### config.mk
export PLATFORM = asap7
export DESIGN_NAME = circuit_i_arbiter
export DESIGN_NICKNAME = d
export VERILOG_FILES = /design/src/rtl/circuit_i_arbiter.sv
export SDC_FILE = /design/constraint.sdc
export NUM_CORES = 1
export LEC_CHECK = 0
export ABC_AREA = 1
export BUFFER_PORTS_ARGS = -buffer_cell BUFx3_ASAP7_75t_R
export CORE_MARGIN = 1.2
export CORE_UTILIZATION = 49
export CORNER = BC
export DETAILED_ROUTE_END_ITERATION = 7
export PLACE_DENSITY_LB_ADDON = 0.2
export SYNTH_ARGS = -nofsm -noshare
export SYNTH_HDL_FRONTEND = slang
export SYNTH_SLANG_ARGS = --single-unit
### constraint.sdc
# times in ps, capacitances in fF
create_clock -name CLK -period 195 [get_ports CLK]
set_input_delay 29.25 -clock CLK [delete_from_list [all_inputs] [get_ports CLK]]
set_output_delay 29.25 -clock CLK [all_outputs]
set_load 3 [all_outputs]
### src/rtl/circuit_i_arbiter.sv
// rtl/circuit_i_arbiter.sv - two-requester arbiter/sequencer for a shared combinational unit
// Define CIRCUIT_I_ARB_RR_EN for round-robin tie-breaking; otherwise requester 0 wins ties.
module circuit_i_arbiter #(
  parameter int WIDTH = 16,
  parameter int SEL_W = 2
) (
  input  logic             CLK,
  input  logic             RESET,
  input  logic [1:0]       REQ,
  input  logic [WIDTH-1:0] A0,
  input  logic [WIDTH-1:0] B0,
  input  logic [SEL_W-1:0] S0,
  input  logic [WIDTH-1:0] A1,
  input  logic [WIDTH-1:0] B1,
  input  logic [SEL_W-1:0] S1,
  output logic [1:0]       GNT,
  output logic [1:0]       DONE,
  output logic [WIDTH-1:0] RESULT,
  output logic             BUSY,
  output logic [7:0]       OPS_DONE,
  output logic [WIDTH-1:0] UNIT_A,
  output logic [WIDTH-1:0] UNIT_B,
  output logic [SEL_W-1:0] UNIT_S,
  input  logic [WIDTH-1:0] UNIT_Y
);

  typedef enum logic {IDLE, EXEC} state_e;

  state_e           state_q, state_d;
  logic             owner_q, owner_d;
  logic [1:0]       gnt_q, gnt_d;
  logic [1:0]       done_q, done_d;
  logic [WIDTH-1:0] result_q, result_d;
  logic [7:0]       ops_q, ops_d;
  logic [WIDTH-1:0] unit_a_q, unit_a_d;
  logic [WIDTH-1:0] unit_b_q, unit_b_d;
  logic [SEL_W-1:0] unit_s_q, unit_s_d;
  logic             win;

`ifdef CIRCUIT_I_ARB_RR_EN
  logic pri_q, pri_d;
  // On a tie the preferred requester wins; a lone request wins outright.
  assign win = (REQ == 2'b11) ? pri_q : ~REQ[0];
`else
  assign win = ~REQ[0];
`endif

  always_comb begin
    state_d  = state_q;
    owner_d  = owner_q;
    gnt_d    = 2'b00;
    done_d   = 2'b00;
    result_d = result_q;
    ops_d    = ops_q;
    unit_a_d = unit_a_q;
    unit_b_d = unit_b_q;
    unit_s_d = unit_s_q;
`ifdef CIRCUIT_I_ARB_RR_EN
    pri_d    = pri_q;
`endif
    case (state_q)
      IDLE: begin
        if (REQ != 2'b00) begin
          owner_d  = win;
          gnt_d    = win ? 2'b10 : 2'b01;
          unit_a_d = win ? A1 : A0;
          unit_b_d = win ? B1 : B0;
          unit_s_d = win ? S1 : S0;
          state_d  = EXEC;
        end
      end
      EXEC: begin
        result_d = UNIT_Y;
        done_d   = owner_q ? 2'b10 : 2'b01;
        ops_d    = ops_q + 8'd1;
`ifdef CIRCUIT_I_ARB_RR_EN
        pri_d    = ~owner_q;
`endif
        state_d  = IDLE;
      end
      default: state_d = IDLE;
    endcase
  end

  // Reset also aborts an operation in flight: no DONE, RESULT cleared.
  always_ff @(posedge CLK) begin
    if (RESET) begin
      state_q  <= IDLE;
      owner_q  <= 1'b0;
      gnt_q    <= 2'b00;
      done_q   <= 2'b00;
      result_q <= '0;
      ops_q    <= 8'd0;
      unit_a_q <= '0;
      unit_b_q <= '0;
      unit_s_q <= '0;
`ifdef CIRCUIT_I_ARB_RR_EN
      pri_q    <= 1'b0;
`endif
    end else begin
      state_q  <= state_d;
      owner_q  <= owner_d;
      gnt_q    <= gnt_d;
      done_q   <= done_d;
      result_q <= result_d;
      ops_q    <= ops_d;
      unit_a_q <= unit_a_d;
      unit_b_q <= unit_b_d;
      unit_s_q <= unit_s_d;
`ifdef CIRCUIT_I_ARB_RR_EN
      pri_q    <= pri_d;
`endif
    end
  end

  assign GNT      = gnt_q;
  assign DONE     = done_q;
  assign RESULT   = result_q;
  assign BUSY     = (state_q == EXEC);
  assign OPS_DONE = ops_q;
  assign UNIT_A   = unit_a_q;
  assign UNIT_B   = unit_b_q;
  assign UNIT_S   = unit_s_q;

endmodule
Word-level counts from Yosys, hierarchy flattened

Cells that the tools add are included.

Reduce and logical (&&, ||, !) cells: 4
Bitwise gates (word level): 3
Multiply operators: 0
Shift-type cells: 0
Div/mod/pow operators: 0
Order comparisons: 0
Mux-type cells: 7
Eq/ne operators: 0
$add $sub $neg: 1

Operators by type and width:

| cell                  | number |
|---|---|
| $mux W16              | 2 |
| $add A8 B1 Y8 const B | 1 |
| $mux W2               | 3 |
| $not A1 Y1            | 3 |
| $reduce_or A3 Y1      | 1 |
| $pmux W1 S2           | 1 |
| $reduce_and A2 Y1     | 1 |
| $reduce_bool A2 Y1    | 1 |
| $reduce_or A2 Y1      | 1 |
| $mux W1               | 1 |

Bits in latches: 0
Bits in read-only memories: 0
Memory bits (writable): 0
Input port bits: 88
Output and inout port bits: 63
Word-level logic and storage cells: 24
Memories kept: 0
Register bits after elaboration: 64

Longest topological paths before layout

Gate-level depths: netlist of run 1.

Depth after elaboration: 3
Gate-level depth with buffers: 5
Gate-level depth less buffers: 5

Least setup slack after synthesis of run 1

OpenSTA, ideal clock, no wires.

Path type: reg-to-reg
Start: register state_q (netlist: BUSY)
End: register unit_a_q[14] (netlist: UNIT_A[14])
Library setup time: 15.0 ps
Setup slack: 46.6 ps
Data arrival time: 133.3 ps
Required time: 180.0 ps
Stages on the path, launching flop included: 6
Buffers on the path: 2
Clock period less this slack: 148.4 ps
Cell sequence: DFFHQNx1 -> BUFx6f -> OA21x2 -> BUFx6f -> OA21x2 -> OA21x2

Longest elaborated chain between the ends: 2

RTL lines:

| what                        | RTL line | text |
|---|---|---|
| from (decl)                 | 29       | `state_e state_q, state_d;` |
| from (signal assigned)      | 101      | `state_q <= state_d;` |
| $not A1 Y1 (no line)        | --       |  |
| $reduce_and A2 Y1 (no line) | --       |  |
| to (signal assigned)        | 107      | `unit_a_q <= unit_a_d;` |
| to (decl)                   | 35       | `logic [WIDTH-1:0] unit_a_q, unit_a_d;` |

Every way passes these cells.
A chain may end at the register's enable or synchronous reset.

Worst setup path after layout of run 1

Start: register state_q (netlist: BUSY)
End: output port BUSY

RTL lines:

| what      | RTL line | text |
|---|---|---|
| to (decl) | 19       | `output logic BUSY,` |

No word-level cell between the ends.

==> impl_metrics.tcl, run 1 <==
set metrics [dict create \
    worst_path_largest_cell_delay_ps 45 \
    placement.cell_area_sq_um 57.24 \
    worst_clock_skew_ps 2.943 \
    setup.reg_to_reg.worst_slack_ps 25 \
    yosys.area_share.simple 0.1237 \
    core-area_sq_um 85.76 \
    dr_total_vias 3440 \
    die_x_um 11.81 \
    cell_with_the_most_instances_after_synthesis "OA21x2_ASAP7_75t_R" \
    clock_tree.htree_level_count 3 \
    timing.hold.ws_ps 4.445 \
    cts_tree "built" \
    synth_area_leaders "DFFHQNx1_ASAP7_75t_R 43%, OA21x2_ASAP7_75t_R 22%, AND2x2_ASAP7_75t_R 6.9%, INVx1_ASAP7_75t_R 6.8%, AO21x1_ASAP7_75t_R 6.5%" \
    finalSetupViolCount 0 \
    layout.cell_area.non_filler_sq_um 59.69 \
    whs_path_depth 4 \
    dpl.hpwl_um 772.7 \
    rows 34 \
    yosysWarningCount 1 \
    worstPathMaxFanout 19 \
    post_synth_instance_area_sq_um 43.39 \
    min_delay_worst_endpoint "UNIT_A[15]" \
    drv.max_cap_violation_count 0 \
    status "finished clean" \
    start_util 0.5059 \
    hold_start "A0[15]" \
    setup.worst_path.end_class "output port" \
    power.density_nw_per_um2 21910 \
    yosys_register_bits 64 \
    crit_chain "BUFx4f > INVx4 > BUFx3" \
    dieHeight_um 11.81 \
    dominant_combinational_cell_family_by_area_after_synthesis "compound AO/OA/AOI/OAI gates" \
    register_clock_pin_slew_on_the_reported_worst_setup_and_hold_paths_ps 23 \
    clock_tree.buffer_depth 2 \
    post-route-drc-count 0 \
    antenna-diode-count 0 \
    boundaryPins 151 \
    synthXorXnorAreaFrac 0 \
    leakage_nw 38.14 \
    worstMarginPinSlew_ps 66.46 \
    synthToLayoutAreaGrowth_pct 37.57 \
    detailroute.wirelength.m3_um 428 \
    setup_total_negative_slack_ps 0 \
    synth_nets 444 \
    synth.top_cell.area_share 0.4301 \
    period_needed_ps 185.0 \
    reg2reg_from "BUSY" \
    design.die.area_sq_um 139.5 \
    grt_pass1_vias 3493 \
    synthDominantAreaCellType "DFFHQNx1_ASAP7_75t_R" \
    drv_slew 0 \
    crit_path_top_delay_cell "DFFHQNx1_ASAP7_75t_R" \
    synth-compound-area-share 0.3290 \
    global_route_wire_length_before_repair_um 1535 \
    wl_per_cell_um 1.683 \
    cp_data_arrival_time_ps 156 \
    postSynthCellCount 356 \
    timing.final.crit_share 0.9488 \
    worstSkewPairLatency_ps 45 \
    synth_commonest_cells "95 x OA21x2_ASAP7_75t_R, 67 x INVx1_ASAP7_75t_R, 64 x DFFHQNx1_ASAP7_75t_R, 34 x AND2x2_ASAP7_75t_R, 32 x AO21x1_ASAP7_75t_R" \
    synth_cell_type_count 19 \
    reg2reg_depth 6 \
    startpoint_type "flop" \
    track_usage 0.08616 \
    wire_length_on_m2_um 349 \
    finalHoldViolations 0 \
    routability_congestion_estimate_from_global_placement 0.5236 \
    share_of_synthesized_cell_area_in_full_adder_half_adder_and_majority_cells 0 \
    critical_path_class "reg2out" \
    ys_async_sr_fraction 0 \
    m4_wirelength_um 125 \
    dp_cells 559 \
    layout-drive-gt1-share 0.6082 \
    port_buffers 150 \
    max-slew-margin-rel 0.7923 \
    top_layer_used "M5" \
    cts-root-buf "BUFx2_ASAP7_75t_R" \
    synth_seq_area_share 0.4301 \
    min-delay-path-class "in2reg" \
    clock_sinks 64 \
    postSynth.topFlopCell "DFFHQNx1_ASAP7_75t_R" \
    achievable-frequency_ghz 5.405 \
    num-nets-final 597 \
    wl_um 978 \
    unrepaired_setup_endpoints_after_global_routing "no" \
    worst_ir_drop_vdd_v 0.007106 \
    overflow 0 \
    avgViaCountPerCell 5.921 \
    postRouteAntennaNets 0 \
    drt_pass1_iterations 4 \
    fin_cells 581 \
    drtIter0Drc 53 \
    required_ps 166 \
    postSynthAreaPerCell_sq_um 0.1219 \
    tritoncts.num_buffers 9 \
    worst_r2r_endpoint "UNIT_S[1]" \
    grt_start_max_net_pins 59 \
]
[power by group]
part | leakage (nW) | total (mW) | switching (mW) | internal (mW)
clock network | 1.52 | 0.404 | 0.176 | 0.229
registers | 10.3 | 0.555 | 0.0134 | 0.542
logic | 26.3 | 0.348 | 0.151 | 0.197
total | 38.1 | 1.31 | 0.340 | 0.967
[stage by stage]
step / power, mW / util / setup WS, ps
finish: 1.308 / 0.6960 / 9.994
floorplan: 0.7994 / - / 46.65
global placement: 0.9179 / 0.6675 / 31.79
detailed placement: 0.9203 / 0.6675 / 29.59
global route: 1.342 / 0.6960 / 2.329
CTS: 1.312 / 0.6950 / 5.934
[routing by layer]
layer	global-route usage	vias up
M1	-	1437
M2	0.1674	1698
M3	0.1649	211
M4	0.05150	94
M5	0.04214	0
M6	0	0
M7	0	-
[repair_timing]
item,in CTS,in global routing
gates cloned,0,0
hold endpoints to repair,5,1
hold buffers,5,1
resized for setup,2,1
setup buffers,1,0
endpoints found under the setup margin,1,1
[critical path: cells and delay by family (launching register included)]
family,cells,cell delay [ps]
DFF,1,45
buffers and inverters,3,64
[cell type report]
type	count	area, sq um
inverters	70	3.135
well taps	68	1.983
clock buffers	15	1.866
repair buffers	164	14.41
fillers	478	26.07
multi-input cells	200	19.64
flip-flops and latches	64	18.66
[kinds of logic after synthesis]
family	count (synthesis)
compound gates	141
buf+inv	92
flops	64
simple gates	59
[cells in the final DEF (no fill, tap or decap), drive strengths merged]
cell type,instances
AO21,32
AOI211,1
OAI22,3
AND3,6
DFFHQN,64
INV,70
OAI21,4
BUF,179
NAND3,1
OA21,95
NAND2,9
NOR2,7
NOR3,1
AND2,35
AOI21,6
[registers in the layout (all words and copies together) (netlist names)]
register  flops
UNIT_S        2
DONE          2
OPS_DONE      8
UNIT_B       16
UNIT_A       16
GNT           2
RESULT       16
BUSY          1
owner_q       1
[worst max path at each step]
stage / start / end / depth (start not counted)
4_1_cts: BUSY / BUSY / 3
3_5_place_dp: REQ[0] / UNIT_S[1] / 6
3_3_place_gp: REQ[0] / UNIT_A[15] / 6
2_1_floorplan: BUSY / UNIT_A[14] / 5
6_report: BUSY / BUSY / 3
5_1_grt: BUSY / BUSY / 3
Power figures use the tool's default switching activity.
==> run 2, diff against run 1 <==
==> constraint.sdc (replaced) <==
# times in ps, capacitances in fF
create_clock -name CLK -period 200 [get_ports CLK]
set_input_delay 10 -clock CLK [delete_from_list [all_inputs] [get_ports CLK]]
set_output_delay 10 -clock CLK [all_outputs]
set_load 3 [all_outputs]
==> run 2 against run 1 <==
Compared with the run above: setup slack gained 9.3 ps; clock power shrank 26%; first-iteration DRC count grew 64%; register-to-register slack lost 6 ps; combinational power grew 13%; global-route usage grew 1.4 points; sequential power shrank 2%; routed wire length grew 19%; via count grew 16%; cell count grew 19%; power shrank 5.6%; highest routed layer unchanged.
==> impl_metrics.tcl, run 2 (synthesized netlist as in run 1, its figures left out) <==
set metrics [dict create \
    timing.critical_path.max_delay_family "buffers and inverters" \
    worst_clock_skew_ps 3.615 \
    wl_per_cell_um 1.687 \
    register_clock_pin_slew_on_the_reported_worst_setup_and_hold_paths_ps 24 \
    clock_tree.htree_level_count 3 \
    status "finished clean" \
    die_x_um 11.81 \
    power.density_nw_per_um2 18420 \
    rows 34 \
    drtIter0Drc 87 \
    required_ps 238 \
    critical_path_class "reg2reg" \
    worstPathMaxFanout 33 \
    grt_start_max_net_pins 34 \
    min_delay_worst_endpoint "UNIT_B[4]" \
    cts-root-buf "BUFx2_ASAP7_75t_R" \
    post-route-drc-count 0 \
    path_buf_inv 3 \
    setup.worst_path.end_class "flop" \
    period_needed_ps 180.7 \
    achievable-frequency_ghz 5.534 \
    worst_ir_drop_vdd_v 0.004874 \
    core-area_sq_um 85.76 \
    wl_um 1166 \
    cts_tree "built" \
    setup.reg_to_reg.worst_slack_ps 19 \
    drv.max_cap_violation_count 0 \
    min-delay-path-class "in2reg" \
    global_route_wire_length_before_repair_um 1796 \
    placement.cell_area_sq_um 57.21 \
    dpl.hpwl_um 786.7 \
    grt_pass1_vias 4056 \
    max-slew-margin-rel 0.7603 \
    tritoncts.num_buffers 9 \
    dr_total_vias 4006 \
    leakage_nw 42.15 \
    setup_total_negative_slack_ps 0 \
    startpoint_type "flop" \
    clock_sinks 64 \
    layout-drive-gt1-share 0.6774 \
    layout_commonest_cell "BUFx3_ASAP7_75t_R" \
    cp_data_arrival_time_ps 218 \
    post_cts_resize_count 0 \
    timing.final.crit_share 0.9035 \
    routability_congestion_estimate_from_global_placement 0.5450 \
    boundaryPins 151 \
    worst_path_largest_cell_delay_ps 52 \
    worstSkewPairLatency_ps 45 \
    avgViaCountPerCell 5.797 \
    postRouteAntennaNets 0 \
    design.die.area_sq_um 139.5 \
    finalSetupViolCount 0 \
    hold_start "B0[4]" \
    drt_pass1_iterations 4 \
    reg2reg_from "BUSY" \
    whs_path_depth 4 \
    finalHoldViolations 0 \
    clock_tree.buffer_depth 2 \
    dieHeight_um 11.81 \
    worstMarginPinSlew_ps 76.70 \
    design_power_total_mw 1.235 \
    synthToLayoutAreaGrowth_pct 54.44 \
    overflow 0 \
    track_usage 0.1005 \
    crit_chain "OA21x2 > BUFx3 > AND2x4 > INVx1 > OAI22x1 > BUFx2" \
    worst_r2r_endpoint "UNIT_B[15]" \
    reg2reg_depth 6 \
    finish.utilization 0.7814 \
    start_util 0.5059 \
    crit_path_top_delay_cell "DFFHQNx1_ASAP7_75t_R" \
    layout.cells.most_common_list "158 x BUFx3_ASAP7_75t_R, 126 x BUFx2_ASAP7_75t_R, 95 x OA21x2_ASAP7_75t_R, 67 x INVx1_ASAP7_75t_R, 64 x DFFHQNx1_ASAP7_75t_R" \
    layout.cell_area.non_filler_sq_um 67.01 \
    unrepaired_setup_endpoints_after_global_routing "no" \
    num-nets-final 707 \
    drv_slew 0 \
    antenna-diode-count 0 \
    port_buffers 150 \
]
==> run 2: worst max-delay path by stage <==
stage / from / to / slack, ps / cells past startpoint
6_report: BUSY / UNIT_B[15] / 19 / 6
4_1_cts: BUSY / UNIT_B[15] / 22 / 6
3_3_place_gp: BUSY / UNIT_S[1] / 38 / 5
3_5_place_dp: BUSY / UNIT_B[15] / 35 / 5
5_1_grt: BUSY / UNIT_B[15] / 16 / 6
2_1_floorplan: BUSY / UNIT_A[14] / 52 / 5
==> run 2: repair_timing <==
action,CTS,global route
setup buffers,0,0
endpoints found under the hold margin,52,12
hold buffers,99,17
==> run 2: worst reg2reg max path, stage delays in order, from the launching register on <==
cell and delay [ps]:
DFFHQNx1_ASAP7_75t_R 52, OA21x2_ASAP7_75t_R 23, BUFx3_ASAP7_75t_R 34, AND2x4_ASAP7_75t_R 26
INVx1_ASAP7_75t_R 13, OAI22x1_ASAP7_75t_R 10, BUFx2_ASAP7_75t_R 16
==> run 2: metal layers <==
layer | up-vias | GRT usage | routed length [um]
M2 | 1992 | 0.1793 | 374
M6 | 0 | 0 | 0
M4 | 98 | 0.05440 | 136
M3 | 259 | 0.2082 | 569
M1 | 1657 | - | -
M7 | - | 0 | 0
M5 | 0 | 0.05170 | 85
==> run 2: final cells by class <==
cell class | count | area [sq um]
Clock buffer | 13 | 1.196
Clock inverter | 2 | 0.1458
Fill cell | 402 | 18.75
Inverter | 70 | 3.106
Multi-Input combinational cell | 200 | 19.64
Sequential cell | 64 | 18.66
Tap cell | 68 | 1.983
Timing Repair Buffer | 274 | 22.28
==> run 2: through the flow <==
stage                     setup WS (ps)  std cells  hold WS, ps
after floorplan                   51.65        356        5.265
after global placement            38.40        560        18.41
after detailed placement          35.15        560        18.56
after CTS                         21.98        674       0.1441
after global routing              15.69        691      0.09102
final                             19.30        691        1.694
==> run 2: power by group <==
part / total [mW] / switching (mW) / internal (mW)
combinational: 0.393 / 0.164 / 0.229
clock: 0.299 / 0.171 / 0.129
sequential: 0.542 / 0.0138 / 0.529
total: 1.23 / 0.348 / 0.886
==> run 3, diff against run 2 <==
--- a/config.mk
+++ b/config.mk
@@ -12,6 +12,7 @@
 export CORNER = BC
 export DETAILED_ROUTE_END_ITERATION = 7
 export PLACE_DENSITY_LB_ADDON = 0.2
+export RECOVER_POWER = 100
 export SYNTH_ARGS = -nofsm -noshare
 export SYNTH_HDL_FRONTEND = slang
 export SYNTH_SLANG_ARGS = --single-unit
==> run 3 against run 2 <==
Compared with the run above: clock skew down 0.067 ps; clock-buffer cell count unchanged; flip-flop and latch count unchanged; setup slack worse by 3.9 ps; clock power hardly changed.
==> impl_metrics.tcl, run 3 (synthesized netlist as in run 1, its figures left out) <==
set metrics [dict create \
    finalSetupViolCount 0 \
    design_power_total_mw 1.219 \
    worst_path_largest_cell_delay_ps 52 \
    boundaryPins 151 \
    setup_total_negative_slack_ps 0 \
    path_buf_inv 3 \
    antenna-diode-count 0 \
    overflow 0 \
    leakage_nw 40.43 \
    cts-root-buf "BUFx2_ASAP7_75t_R" \
    design.die.area_sq_um 139.5 \
    clock_tree.buffer_depth 2 \
    required_ps 237 \
    status "finished clean" \
    cp_data_arrival_time_ps 222 \
    min-delay-path-class "in2reg" \
    setup.worst_path.end_class "flop" \
    unrepaired_setup_endpoints_after_global_routing "no" \
    post-route-drc-count 0 \
    worst_ir_drop_vdd_v 0.004805 \
    reg2reg_from "BUSY" \
    dieHeight_um 11.81 \
    synthToLayoutAreaGrowth_pct 52.15 \
    worst_clock_skew_ps 3.548 \
    finish.utilization 0.7698 \
    crit_cells 6 \
    drt_pass1_iterations 2 \
    setup.reg_to_reg.worst_slack_ps 15 \
    wl_per_cell_um 1.695 \
    finalHoldViolations 0 \
    rows 34 \
    layout.cells.most_common_list "189 x BUFx2_ASAP7_75t_R, 95 x OA21x2_ASAP7_75t_R, 95 x BUFx3_ASAP7_75t_R, 68 x INVx1_ASAP7_75t_R, 64 x DFFHQNx1_ASAP7_75t_R" \
    crit_chain "OA21x2 > BUFx3 > AND2x2 > INVx1 > OAI22x1 > BUFx2" \
    routability_congestion_estimate_from_global_placement 0.5450 \
    avgViaCountPerCell 5.839 \
    critical_path_class "reg2reg" \
    startpoint_type "flop" \
    power.density_nw_per_um2 18460 \
    timing.critical_path.to "UNIT_B[15]" \
    num-nets-final 707 \
    period_needed_ps 184.6 \
    dr_total_vias 4035 \
    clock_tree.htree_level_count 3 \
    post_cts_resize_count 0 \
    start_util 0.5059 \
    crit_start "BUSY" \
    cts_tree "built" \
    global_route_wire_length_before_repair_um 1796 \
    drtIter0Drc 70 \
    layout-drive-gt1-share 0.6758 \
    timing.critical_path.max_delay_family "buffers and inverters" \
    fillCellCount 429 \
    reg2reg_depth 6 \
    core-area_sq_um 85.76 \
    hold_start "B0[14]" \
    worstPathMaxFanout 33 \
    tritoncts.num_buffers 9 \
    clock_sinks 64 \
    postRouteAntennaNets 0 \
    achievable-frequency_ghz 5.417 \
    grt_pass1_vias 4056 \
    grt_start_max_net_pins 34 \
    worstSkewPairLatency_ps 45 \
    port_buffers 150 \
    max-slew-margin-rel 0.7632 \
    drv.max_cap_violation_count 0 \
    cts_post_setup_buffers_inserted 0 \
    dpl.hpwl_um 786.7 \
    register_clock_pin_slew_on_the_reported_worst_setup_and_hold_paths_ps 24 \
    worstMarginPinSlew_ps 75.78 \
    drv_slew 0 \
    worst_r2r_endpoint "UNIT_B[15]" \
    timing.final.crit_share 0.9231 \
    layout_commonest_cell "BUFx2_ASAP7_75t_R" \
    die_x_um 11.81 \
    wl_um 1171 \
    crit_path_top_delay_cell "DFFHQNx1_ASAP7_75t_R" \
    track_usage 0.1005 \
]
## run 3: routing by layer
layer / wire [um] / GRT usage / vias to the layer above
M4: 135 / 0.05440 / 98
M2: 380 / 0.1793 / 2024
M6: 0 / 0 / 0
M5: 86 / 0.05170 / 0
M7: 0 / 0 / -
M3: 568 / 0.2082 / 256
M1: - / - / 1657
## run 3: layout make-up
class,instances,area [sq um],share of cell area
clock buffer,13,1.196,0.01811
tap,68,1.983,0.03004
multi-input combinational,200,19.58,0.2966
timing repair buffer,274,21.36,0.3235
clock inverter,2,0.1458,0.002208
sequential,64,18.66,0.2827
inverter,70,3.091,0.04682
## run 3: metrics by stage
step / std cells / setup WS [ps] / hold WS (ps) / cell area, sq um
CTS: 674 / 21.98 / 0.1441 / 65.77
detailed placement: 560 / 35.15 / 18.56 / 57.21
finish: 691 / 15.39 / 1.697 / 66.02
global placement: 560 / 38.40 / 18.41 / 57.21
floorplan: 356 / 51.65 / 5.265 / 43.39
global route: 691 / 12.39 / 0.09102 / 66.02
## run 3: how the worst min path moves through the flow
stage	end	slack [ps]	cells after the start
after floorplan	OPS_DONE[3]	5	1
after global placement	OPS_DONE[3]	18	2
after detailed placement	OPS_DONE[3]	19	2
after CTS	UNIT_A[10]	0.1	4
after global routing	UNIT_B[12]	0.09	4
final	UNIT_B[14]	2	4
## run 3: worst register-to-register path, delay by kind of cell, from the launching register on
kind                   cells  stage delay [ps]
buffers and inverters      3               64
flip-flops                 1               52
AO/OA/AOI/OAI              2               33
AND/OR/NAND/NOR            1               29
## run 3: repair_timing
action                                  4_1_cts  5_1_grt
endpoints found under the setup margin        0        0
hold buffers                                 99       17
hold endpoints to repair                     52       12
## run 3: power by group
group | switching (mW) | internal (mW) | total, mW
combinational | 0.162 | 0.215 | 0.377
clock | 0.171 | 0.129 | 0.299
sequential | 0.0137 | 0.529 | 0.542
total | 0.347 | 0.872 | 1.22
